**src/rtl/fp8_e4m3_divider.sv**
```systemverilog
// fp8_e4m3_divider
//   Iterative FP8 E4M3 divider, quotient = a / b. A restoring mantissa
//   divider produces one quotient bit per cycle over five cycles. Results
//   saturate to {sign, SAT_MAG} on overflow or divide-by-zero, flush to
//   8'h00 on underflow, and are truncated (no rounding). Denormal operands
//   (exponent field 0) are treated as zero.
//
// Ports
//   clk        rising-edge clock
//   rst        synchronous active-high reset; aborts any in-flight op
//   in_valid   operand pair valid
//   in_ready   high while idle; operands captured on in_valid & in_ready
//   a          dividend, E4M3 {sign, exp[3:0], frac[2:0]}, bias 7
//   b          divisor, E4M3
//   out_valid  quotient valid (held until out_ready)
//   out_ready  consumer accepts quotient
//   quotient   E4M3 result, stable while out_valid is high

module fp8_e4m3_divider #(
  parameter logic [6:0] SAT_MAG = 7'h7F
) (
  input  logic       clk,
  input  logic       rst,
  input  logic       in_valid,
  output logic       in_ready,
  input  logic [7:0] a,
  input  logic [7:0] b,
  output logic       out_valid,
  input  logic       out_ready,
  output logic [7:0] quotient
);

  typedef enum logic [1:0] {IDLE, SPECIAL, DIV, DONE} state_t;

  state_t            state;
  logic              sign;
  logic [4:0]        rem;
  logic [3:0]        mb;
  logic [4:0]        q;
  logic signed [5:0] exp_q;
  logic [2:0]        iter;
  logic [7:0]        special_result;

  logic              a_zero;
  logic              b_zero;
  logic signed [5:0] exp_in;

  logic              step_bit;
  logic [4:0]        rem_sub;
  logic [4:0]        rem_next;
  logic [4:0]        q_next;
  logic signed [5:0] exp_out;
  logic [2:0]        frac_out;
  logic [7:0]        final_result;

  assign in_ready = (state == IDLE);

  // Operand decode at the input port. The biased exponent difference is
  // formed in signed 6-bit arithmetic so the full -7..21 range is kept
  // without wrapping.
  always_comb begin
    a_zero = (a[6:3] == 4'd0);
    b_zero = (b[6:3] == 4'd0);
    exp_in = $signed({2'b00, a[6:3]}) - $signed({2'b00, b[6:3]}) + 6'sd7;
  end

  // One restoring-division step, plus the normalisation and range handling
  // applied to the step's result. The latter only matters on the fifth step,
  // where q_next holds floor(ma*16/mb) in 8..31: if its MSB is clear the
  // quotient was below 1.0 and the exponent drops by one.
  always_comb begin
    step_bit = (rem >= {1'b0, mb});
    rem_sub  = step_bit ? (rem - {1'b0, mb}) : rem;
    rem_next = rem_sub << 1;
    q_next   = {q[3:0], step_bit};
    if (q_next[4]) begin
      frac_out = q_next[3:1];
      exp_out  = exp_q;
    end else begin
      frac_out = q_next[2:0];
      exp_out  = exp_q - 6'sd1;
    end
    if (exp_out >= 6'sd15) begin
      final_result = {sign, SAT_MAG};
    end else if (exp_out <= 6'sd0) begin
      final_result = 8'h00;
    end else begin
      final_result = {sign, exp_out[3:0], frac_out};
    end
  end

  // Control FSM and datapath registers. Operands are latched only on the
  // accept edge, so input activity during SPECIAL/DIV/DONE has no effect.
  // The zero-operand result is resolved at accept time and simply published
  // one cycle later from SPECIAL.
  always_ff @(posedge clk) begin
    if (rst) begin
      state          <= IDLE;
      out_valid      <= 1'b0;
      quotient       <= 8'h00;
      sign           <= 1'b0;
      rem            <= 5'd0;
      mb             <= 4'd0;
      q              <= 5'd0;
      exp_q          <= 6'sd0;
      iter           <= 3'd0;
      special_result <= 8'h00;
    end else begin
      case (state)
        IDLE: begin
          if (in_valid && in_ready) begin
            sign           <= a[7] ^ b[7];
            rem            <= {2'b01, a[2:0]};
            mb             <= {1'b1, b[2:0]};
            q              <= 5'd0;
            exp_q          <= exp_in;
            iter           <= 3'd0;
            special_result <= b_zero ? {a[7] ^ b[7], SAT_MAG} : 8'h00;
            state          <= (a_zero || b_zero) ? SPECIAL : DIV;
          end
        end
        SPECIAL: begin
          quotient  <= special_result;
          out_valid <= 1'b1;
          state     <= DONE;
        end
        DIV: begin
          rem  <= rem_next;
          q    <= q_next;
          iter <= iter + 3'd1;
          if (iter == 3'd4) begin
            quotient  <= final_result;
            out_valid <= 1'b1;
            state     <= DONE;
          end
        end
        DONE: begin
          if (out_ready) begin
            out_valid <= 1'b0;
            state     <= IDLE;
          end
        end
        default: state <= IDLE;
      endcase
    end
  end

endmodule

```
**config.mk**
```make
export PLATFORM = asap7
export DESIGN_NAME = fp8_e4m3_divider
export DESIGN_NICKNAME = d
export VERILOG_FILES = /design/src/rtl/fp8_e4m3_divider.sv
export SDC_FILE = /design/constraint.sdc
export NUM_CORES = 1
export LEC_CHECK = 0
export ABC_CLOCK_PERIOD_IN_PS = 200
export BUFFER_PORTS_ARGS = -buffer_cell BUFx2_ASAP7_75t_R
export CAP_MARGIN = 20
export CORE_ASPECT_RATIO = 0.8
export CORE_MARGIN = 1.2
export CORE_UTILIZATION = 25
export CORNER = BC
export CTS_CLUSTER_SIZE = 28
export DETAILED_ROUTE_END_ITERATION = 6
export GPL_ROUTABILITY_DRIVEN = 1
export MAX_ROUTING_LAYER = M5
export SYNTH_ARGS = -nofsm -noshare
export SYNTH_HDL_FRONTEND = slang
export SYNTH_SLANG_ARGS = --single-unit
```
**constraint.sdc**
```tcl
# times in ps, capacitances in fF
create_clock -name clk -period 200 [get_ports clk]
set_input_delay 20 -clock clk [delete_from_list [all_inputs] [get_ports clk]]
set_output_delay 20 -clock clk [all_outputs]
set_load 5 [all_outputs]
```
# Word level (Yosys, flattened, before mapping)
# Index checks and enable logic that the tools add are counted.
# totals
ff_bits,42
inputBits,20
out_inout_bits,10
wordCells,61
# classes
add_sub_neg,5
n_lt_le_gt_ge,3
eq_ne,7
n_mux,22
bitwise,1
n_reduce_logical,13
# ops
operator,count
8-bit two-way mux,4
8-bit case mux with 2 select lines,1
5-bit case mux with 2 select lines,1
4-bit logical NOT,2
2-bit two-way mux,4
4-bit two-way mux,2
2-bit case mux with 4 select lines,1
4-bit case mux with 2 select lines,1
"5-bit by 4-bit adder with 6-bit output, second input constant",1
"6-bit by 5-bit greater-or-equal comparator with 1-bit output, second input constant",1
"6-bit by 1-bit <= comparator with 1-bit output, second input constant",1
3-bit two-way mux,2
6-bit two-way mux,1
3-bit case mux with 2 select lines,1
2-bit AND reduction,3
3-bit AND reduction,2
"6-bit by 2-bit subtractor with 6-bit output, second input constant",1
5-bit by 4-bit greater-or-equal comparator with 1-bit output,1
5-bit two-way mux,1
4-bit by 4-bit subtractor with 5-bit output,1
"2-bit equality test, second input constant",2
"2-bit inequality test, second input constant",2
2-bit nonzero test,2
4-bit subtractor,1
other kinds (11),12

# Logic depth before layout (Yosys ltp)
# Gate-level depths: netlist (run 1).
# logic_depth
word_depth,7
depth_mapped,9
mapped_depth_nobuf,9

# Least setup slack after synthesis (run 1)
# OpenSTA, ideal clock, no wires.
# synth_path
kind,in2reg
from,input port a[3]
to,register exp_q[4]
setup_time_ps,10.1
arrival_time_ps,192.4
path_slack_ps,-2.5
stages,8
path_cell_list,INVx1 NAND2x1 MAJx2 FAx1 AND3x1 OR2x2 XNOR2x2 OA211x2
# synth_between
elab_chain_cells,2
# synth_rtl
item,line_no,source
from (decl),26,"input logic [7:0] a,"
4-bit by 4-bit subtractor with 5-bit output,64,"exp_in = $signed({2'b00, a[6:3]}) - $signed({2'b00, b[6:3]}) + 6'sd7;"
5-bit by 4-bit adder with 6-bit output,64,
to (signal assigned),116,exp_q <= exp_in;
to (decl),40,logic signed [5:0] exp_q;
# Every way passes these cells.
# A chain may end at the register's enable or synchronous reset.

# Worst setup path in the final report (run 1)
# layout_path
from,register exp_q[0]
to,register quotient[5]
# layout_between
elab_chain_cells,7
word_cells_on_any_way,8
classes_between,add/sub (1); order compare (2); mux (5)
# layout_rtl
item,line_no,source
6-bit by 2-bit subtractor with 6-bit output,81,exp_out = exp_q - 6'sd1;
6-bit two-way mux (*),76,if (q_next[4]) begin
6-bit by 1-bit <= comparator with 1-bit output,85,end else if (exp_out <= 6'sd0) begin
8-bit two-way mux,85,
8-bit two-way mux (*),83,if (exp_out >= 6'sd15) begin
8-bit two-way mux (*),131,if (iter == 3'd4) begin
8-bit case mux with 2 select lines (*),109,case (state)
to (signal assigned),123,quotient <= special_result;
to (signal assigned),132,quotient <= final_result;
to (decl),30,output logic [7:0] quotient
# Every way passes the cells marked *; elsewhere a longest branch is shown, timed or not. The select of a mux whose other input is x is not followed.

==> results by group, run 1 <==
Pwr
  • P per Cell Area: roughly 24000 nW/um^2
  • Combinational share of power: 37.7%
  • Peak VDD IR: 5.756 mV
  • Switching share of power: ~32%
  • Pleak: roughly 0.024 uW
  • NetSw: a little under 300 uW
  • Pint: a little over 600 uW
  • Clock Power Share: between 20% and 30%
  • Flop pwr share: 37.0%

Critical path
  • Critical Path AT: approximately 220 ps
  • CP endpoint: quotient[5]$_SDFFE_PP0P_
  • FF-to-FF setup slack: 8 ps
  • Crit Path Max Fanout: 6
  • Crit path from: exp_q[0]$_SDFFE_PP0P_
  • Crit Reg-Reg Endpoint: quotient[5]$_SDFFE_PP0P_
  • Required time of the critical path: 231 ps
  • Startpoint class of the critical path: flop
  • CP endpoint kind: flop
  • Worst reg2reg path depth: 6
  • Worst r2r src: exp_q[0]$_SDFFE_PP0P_
  • Crit Path Category: reg2reg

Timing
  • Tmin final: 191.6 ps
  • F_max: between 5 and 6 GHz
  • Slew Limit Headroom: around 80%
  • Fin crit share: 95.80%
  • Final Setup Violations: 0
  • Final Hold Viols: 0
  • Worst hold slack: 2.743 ps
  • RSZ-0062 raised after global routing: no
  • Max Clock Skew: 2.691 ps
  • Max-slew violations: 0
  • Worst-Margin Slew: 65.18 ps
  • Setup WS post-layout: 8.392 ps

Drt
  • WL final: between 600 and 700 um
  • Vias per inst: between 6 and 7
  • Avg WL per Cell: ~1.6 um
  • Post-DRT Antenna Nets: 0
  • DRT Pass-1 Iters: 3
  • Drt drc: 0
  • Via count: between 2k and 2.5k
  • Drt first-iter violations: 82

Placed design
  • DPL Wire Length: just under 500 um
  • Port Buffer Count: 29
  • Placed insts: about 370
  • Placed cell areas: roughly 38 um^2
  • Placer Congestion: ~0.57
  • Dpl ws: -17.96 ps

GRT
  • GR Util All Layers: 5.385%
  • GR Util M2: 11.24%
  • First-pass GRT wire length: about 1000 um
  • GR peak layer: M2
  • Grt total ovfl: 0
  • M4 GRT Util: approximately 1.3%
  • Largest net degree at the start of global routing: 15
  • Vias in the first global route: about 2.1k
  • M3 usage: around 6.6%

Logic synthesis
  • Post-synthesis compound-gate area fraction: 28.25%
  • Ys flop type: DFFHQNx1
  • Cell Area, Synth: between 30 and 40 um^2
  • Sequential area share after synthesis: about a third
  • Most numerous cell in the Yosys netlist: DFFHQNx1
  • Mapped Avg Cell Area: roughly 0.13 um^2
  • Area contributors post-synth: DFFHQNx1 (33%), AO21x1 (4.7%), INVx1 (4.6%)
  • Top cell type's share of synthesized area: 33.35%
  • Xor/xnor share of the synthesized area: between 4 and 5%
  • Synth cell count leaders: DFFHQNx1 (36), INVx1 (33), AO21x1 (17)
  • Yosys top cell by area: DFFHQNx1
  • Adder-Cell Fraction of Synth Area: under 10%
  • Simple-gate share of the synthesized area: 22.83%
  • Synthesized Nets: 269
  • Netlist cell types: 35
  • Largest family of logic cells by synthesized area: compound AO/OA/AOI/OAI gates
  • Yosys warns: 1
  • Synth Register Bits: 36
  • Synth async-reset ratio: 0%
  • Gate Count Post-Synth: 246

Clock network
  • Post-CTS setup buffer count: 0
  • Clk Latency, worst-skew pair: between 40 and 50 ps
  • CTS root buffer: BUFx4
  • Cells resized by post-CTS repair: 0
  • CTS tree: built
  • TritonCTS Buffers: 5
  • Clk buf depth: 2
  • Hold buffer count at CTS: 4
  • CTS sink cnt: 36
  • # H-tree levels: 2
  • Clock transition at path regs: between 15 and 20 ps

Floorplanning
  • Top Ports: 30
  • Row count: 36
  • Die extent in y: between 10 and 15 um
  • Die area: around 190 um^2
  • Core Region: between 100 and 150 um^2
  • Starting Density: 25.96%
  • Die width: ~15 um

Layout
  • Ant. Diodes: 0
  • Proportion of layout cells with a drive suffix above 1: 40.72%
  • Design area: a little under 40 um^2
  • Final core occ: about a third
  • Finished Layout Cells: 379
  • Layout area overhead: 23.58%
  • # nets final: around 330

Job
  • Max_cap viols: 0

Min path
  • Type of the most critical hold path: in2reg

Status
  • Status: completed
stage by stage:
stage / TNS, ps / power, uW
floorplan: 0 / 616.4
global placement: -23.39 / 692.2
detailed placement: -37.78 / 694.3
CTS: 0 / 921.8
global route: 0 / 946.0
finish: 0 / 917.3
per-layer routing:
metal  part of all wire, %  vias up  wire length (um)
M3                      39       87               242
M5                     2.0        0                12
M2                      52     1247               320
M6                       0        0                 0
M1                       -      977                 -
M4                     6.5       11                40
M7                       0        -                 0
critical path, stage by stage (launching register included):
cell,delay [ps]
DFFHQNx1,47
OR2x2,25
OR4x1,27
OR3x1,21
AO21x1,18
AND3x1,27
AOI221x1,15
how the worst min path moves through the flow:
stage	slack, ps	startpoint	cells after the start	endpoint
finish	3	a[0]	3	rem[0]$_SDFFE_PP0P_
global route	1	a[0]	3	rem[0]$_SDFFE_PP0P_
CTS	2	a[2]	3	rem[2]$_SDFFE_PP0P_
detailed placement	36	special_result[6]$_SDFFE_PP0P_	1	special_result[6]$_SDFFE_PP0P_
global placement	36	special_result[6]$_SDFFE_PP0P_	1	special_result[6]$_SDFFE_PP0P_
floorplan	28	out_ready	2	state[0]$_SDFFE_PP0P_
area by class of cell:
class,instances,area [um^2]
Timing Repair Buffer,66,5.351
Sequential cell,36,10.50
Clock buffer,7,0.9769
Clock inverter,1,0.1021
Tap cell,72,2.100
Inverter,35,1.604
Multi-Input combinational cell,162,18.27
Fill cell,564,82.35
power groups by stage:
| stage | registers [uW] | logic (uW) | clock network (uW) |
|---|---|---|---|
| after global routing | 341 | 363 | 242 |
| after detailed placement | 350 | 345 | 0 |
| after global placement | 349 | 343 | 0 |
| after floorplan | 351 | 265 | 0 |
| final | 339 | 346 | 232 |
| after CTS | 340 | 347 | 235 |
flip-flops by register name, summed over array words and instances (netlist names):
signal,cells
sign,1
exp_q,6
quotient,8
rem,5
q,4
mb,4
state,2
iter,3
special_result,2
out_valid,1
kinds of logic after synthesis:
kind of cell / count (synthesis)
flops: 36
buf+inv: 48
simple gates: 78
compound gates: 71
fa+ha+maj: 4
xor+xnor: 9
placed cells by master, fill, tap and decap left out, types with 2 or more instances in the layout:
cell and n:
AND2x2 12, AND3x1 13, AND4x1 6, AO21x1 17, AO221x1 3, AO32x1 3, AOI211x1 5, AOI21x1 11
AOI221x1 7, BUFx12 2, BUFx2 33, BUFx3 32, BUFx4 5, DFFHQNx1 36, FAx1 3, INVx1 32
INVx2 2, NAND2x1 15, NOR2x1 5, OA211x2 10, OA21x2 5, OAI21x1 4, OAI22x1 3, OR2x2 8
OR3x1 9, OR4x1 6, OR5x1 2, XNOR2x2 6, XOR2x2 3
(Power assumes the default switching activity.)
==> run 2: changes to the inputs <==
Settings changed: MAX_ROUTING_LAYER M5 to not set, RECOVER_POWER set to 100.
==> run 2 against run 1 <==
Against the previous run:
- clock power is 19% lower
- total power is 4.8% lower
- die area stayed put
==> results by group, run 2 (same netlist as run 1, synthesis figures left out) <==
Status
  • Status: completed

Layout
  • Ant. Diodes: 0
  • Top Registers: quotient x8, exp_q x6, rem x5
  • Largest register FFs: 8
  • Design area: 38.51 um^2
  • Most frequent cells in the layout: BUFx2 (36), DFFHQNx1 (36), INVx1 (32), BUFx3 (27), AO21x1 (17)
  • Layout area overhead: 22.33%
  • Multi-input logic area: between 15 and 20 um^2
  • # nets final: roughly 330
  • # fillers: 570
  • Proportion of layout cells with a drive suffix above 1: 40.46%
  • FF/Latch Area: 10.50 um^2
  • Most flops, register: quotient

Critical path
  • Critical Path AT: 172 ps
  • Crit Path Category: reg2out
  • Crit Path Max Fanout: 11
  • FF-to-FF setup slack: approximately 8.4 ps
  • Required time of the critical path: between 150 and 200 ps
  • CP endpoint kind: output port
  • Startpoint class of the critical path: flop

GRT
  • Grt total ovfl: 0
  • GR Util All Layers: under 10%
  • Vias in the first global route: around 2.1k
  • First-pass GRT wire length: 1043 um
  • Largest net degree at the start of global routing: 20

Timing
  • Final Hold Viols: 0
  • F_max: 5.214 GHz
  • Max Clock Skew: around 2.8 ps
  • Max-slew violations: 0
  • Fin crit share: 95.90%
  • Final Setup Violations: 0
  • Slew Limit Headroom: 80.68%
  • Tmin final: around 190 ps
  • Worst-Margin Slew: 61.82 ps
  • RSZ-0062 raised after global routing: no

Drt
  • DRT Pass-1 Iters: 2
  • Drt drc: 0
  • Via count: between 2k and 2.5k
  • Avg WL per Cell: about 1.7 um
  • Vias per inst: approximately 6.2
  • WL final: 630 um
  • Drt first-iter violations: 73
  • Post-DRT Antenna Nets: 0

Clock network
  • CTS sink cnt: 36
  • CTS root buffer: BUFx4
  • TritonCTS Buffers: 5
  • # H-tree levels: 2
  • Clock transition at path regs: between 15 and 20 ps
  • Clk buf depth: 2
  • Clk Latency, worst-skew pair: between 40 and 50 ps
  • CTS tree: built

Placed design
  • DPL Wire Length: between 500 and 600 um
  • Placer Congestion: around 0.53
  • Port Buffer Count: 29
  • Placed cell areas: approximately 37 um^2

Floorplanning
  • Core Region: between 100 and 150 um^2
  • Die width: 14.95 um
  • Row count: 36
  • Top Ports: 30
  • Die area: approximately 190 um^2
  • Die extent in y: between 10 and 15 um
  • Starting Density: 25.96%

Pwr
  • Total power draw: 873.2 uW
  • P per Cell Area: ~23000 nW/um^2
  • Pleak: between 0.02 and 0.025 uW
  • Peak VDD IR: between 3 and 4 mV

Min path
  • Type of the most critical hold path: in2reg

Job
  • Max_cap viols: 0
-- run 2: path summary, 6_finish.rpt --
kind	depth (start not counted)	from	endpoint
worst max-delay path	3	state[0]$_SDFFE_PP0P_	in_ready
worst min-delay path	3	a[2]	rem[2]$_SDFFE_PP0P_
worst max register to register	6	exp_q[0]$_SDFFE_PP0P_	quotient[5]$_SDFFE_PP0P_
worst min register to register	1	special_result[6]$_SDFFE_PP0P_	special_result[6]$_SDFFE_PP0P_
-- run 2: routing by layer --
layer,vias to the layer above,wire (um),GRT usage (%),part of all wire (%)
M7,-,0,0,0
M6,0,0,0,0
M5,0,13,1.092,2.1
M4,10,39,1.135,6.2
M3,86,267,7.458,42
M2,1270,309,11.19,49
M1,972,-,-,-
-- run 2: cell type report --
type	count	share of cell area, %
clock buffer	7	2.120
inverter	35	4.165
multi-input combinational	162	47.48
sequential	36	27.26
tap	72	5.452
timing repair buffer	64	13.52
-- run 2: power breakdown --
part | internal [uW] | switching [uW]
Sequential | 316 | 24.4
Clock | 99.9 | 88.8
Combinational | 173 | 171
-- run 2: repair_timing --
item                       CTS  global route
hold buffers                 4             0
setup buffers                0             1
hold endpoints to repair     4             0
resized for setup            0             1
setup endpoints to repair    0             1
-- run 2: per-stage QoR --
stage	setup slack [ps]	std cells	setup TNS [ps]	hold slack, ps	util, %
floorplan	1.507	246	0	27.83	-
global placement	-12.98	364	-23.30	36.01	30.78
detailed placement	-17.78	364	-37.25	36.38	30.78
CTS	2.484	375	0	2.767	31.70
global route	1.869	376	0	2.331	31.76
finish	8.209	376	0	3.780	31.76
-- run 2: worst max-delay path, stage by stage (launching register included) --
cell	delay (ps)
DFFHQNx1	47
BUFx2	26
AND2x2	31
BUFx2	25
==> run 3: changes to the inputs <==
Settings changed: GPL_TIMING_DRIVEN set to 0.
==> run 3 against run 2 <==
Against the previous run:
- total power grew 4.0%
- first-iteration DRC count grew 8.2%
- sequential share of layout area grew 0.43 points
- combinational power shrank 7.6%
- cell count shrank 2.1%
- core utilization shrank 0.32 points
- count of clock-buffer cells in the layout grew 1
- flip-flop and latch count is the same
- die area is the same
- cell area shrank 1.0%
- routed wire length grew 2.9%
- largest cell class unchanged
- highest routed layer unchanged
==> results by group, run 3 (same netlist as run 1, synthesis figures left out) <==
Pwr
  • Pint: between 600 and 700 uW
  • Switching share of power: roughly 32%
  • Flop pwr share: a little under two fifths
  • P per Cell Area: approximately 24000 nW/um^2
  • Pleak: about 0.024 uW
  • Peak VDD IR: about 5.5 mV
  • Combinational share of power: approximately a third
  • NetSw: 292.4 uW
  • Clock Power Share: around 27%

Job
  • Max_cap viols: 0

Layout
  • Most flops, register: quotient
  • # fillers: approximately 570
  • Most frequent cells in the layout: BUFx2 (44), DFFHQNx1 (32), INVx1 (31), AO21x1 (17), NAND2x1 (15)
  • Commonest non-fill, non-tap cell in the layout: BUFx2
  • Ant. Diodes: 0
  • Top Registers: quotient x8, exp_q x6, rem x5
  • Largest register FFs: 8
  • Proportion of layout cells with a drive suffix above 1: 40.88%
  • Layout area overhead: 21.08%
  • Final core occ: 31.43%
  • # nets final: 318

Clock network
  • CTS root buffer: BUFx4
  • # H-tree levels: 2
  • TritonCTS Buffers: 5
  • Clk buf depth: 2
  • CTS tree: built
  • CTS sink cnt: 36
  • Clk Latency, worst-skew pair: ~42 ps
  • Clock transition at path regs: between 15 and 20 ps

Placed design
  • Placer Congestion: approximately 0.53
  • DPL Wire Length: around 500 um
  • Port Buffer Count: 29

Critical path
  • Required time of the critical path: approximately 230 ps
  • Crit Path Max Fanout: 8
  • Top cell by count, worst path: BUFx6f
  • Crit Path Category: reg2reg
  • CP endpoint kind: flop
  • Critical Path AT: approximately 230 ps
  • Worst path max stage delay: roughly 40 ps
  • Startpoint class of the critical path: flop
  • Slowest cell on crit path: DFFHQNx1
  • Crit-path cells: BUFx6f > OR2x2 > OR4x1 > OR3x1 > AO21x1 > AND3x1 > BUFx6f > AOI221x1

Floorplanning
  • Top Ports: 30
  • Die area: between 150 and 200 um^2
  • Row count: 36
  • Core Region: around 120 um^2
  • Starting Density: between 20% and 30%
  • Die width: between 10 and 15 um
  • Die extent in y: around 12 um

Drt
  • DRT Pass-1 Iters: 2
  • WL M2: ~320 um
  • Post-DRT Antenna Nets: 0
  • Vias per inst: ~6.4
  • M3 wire length: 271 um
  • WL M4: 48 um
  • Via count: about 2.3k
  • Drt first-iter violations: 79
  • WL final: approximately 650 um
  • Drt drc: 0
  • Avg WL per Cell: 1.761 um

Timing
  • Worst hold slack: roughly 2.9 ps
  • Max Clock Skew: ~3 ps
  • F_max: between 5 and 6 GHz
  • Tmin final: around 200 ps
  • Max-slew violations: 0
  • Final Hold Viols: 0
  • Fin crit share: 97.27%
  • Worst-Margin Slew: around 67 ps
  • TNS Setup: 0 ps
  • Slew Limit Headroom: between 70 and 80%
  • Final Setup Violations: 0

GRT
  • Largest net degree at the start of global routing: 12
  • Vias in the first global route: 2180
  • GR Util All Layers: under 10%
  • Grt total ovfl: 0
  • First-pass GRT wire length: ~1100 um

Min path
  • Type of the most critical hold path: in2reg

Status
  • Status: completed
## run 3: cell count changes in the layout (fill, tap and decap cells not counted), sizes merged
cell | previous run | this run
BUF | 71 | 63
## run 3: cell type report
type | instances | area [um^2] | area share [%]
multi-input cells | 162 | 18.34 | 48.13
clock buffers | 8 | 1.137 | 2.984
well taps | 72 | 2.100 | 5.509
repair buffers | 42 | 3.178 | 8.340
inverters | 35 | 1.618 | 4.246
plain buffers | 13 | 1.181 | 3.099
flip-flops and latches | 36 | 10.56 | 27.70
## run 3: metrics by stage
stage          worst slack [ps]  total power [uW]  cells  area, um^2
2_1_floorplan             1.507             616.4    246       31.49
4_1_cts                  0.3452             901.4    359       37.15
5_1_grt                 -0.3881             934.6    368       38.11
3_5_place_dp             -26.39             664.4    347       35.71
3_3_place_gp             -23.72             661.9    347       35.71
6_report                  5.452             907.8    368       38.11
## run 3: power groups by stage
stage               clock network, uW  registers, uW  logic (uW)
floorplan                           0            351         265
global placement                    0            355         307
detailed placement                  0            355         309
CTS                               244            346         312
global route                      251            349         335
finish                            243            347         318
## run 3: worst paths after layout
path	start	to	slack (ps)	cells after the start
max	q[3]$_SDFFE_PP0P_	quotient[2]$_SDFFE_PP0P_	5	8
min	a[2]	rem[2]$_SDFFE_PP0P_	3	3
max reg2reg	q[3]$_SDFFE_PP0P_	quotient[2]$_SDFFE_PP0P_	5	8
min reg2reg	mb[3]$_SDFFE_PP0P_	mb[3]$_SDFFE_PP0P_	37	1
## run 3: routing by layer
layer  track usage (%)  share of wire [%]
M2               11.56                 49
M3               7.391                 42
M4               1.198                7.4
M5               1.047                1.7
M6                   0                  0
M7                   0                  0
## run 3: worst max-delay path: cells and delay by family, from the launching register on
family	cells	cell delay (ps)
buffers and inverters	2	32
AOI/OAI and AO/OA	2	27
and+or+nand+nor	4	84
DFF	1	39
## run 3: what timing repair did
action                     4_1_cts  5_1_grt
hold buffers                     4        0
setup endpoints to repair        1        8
gates cloned                     0        0
setup buffers                    0        9
hold endpoints to repair         4        0
pin swaps                        0        1
resized for setup                1        8
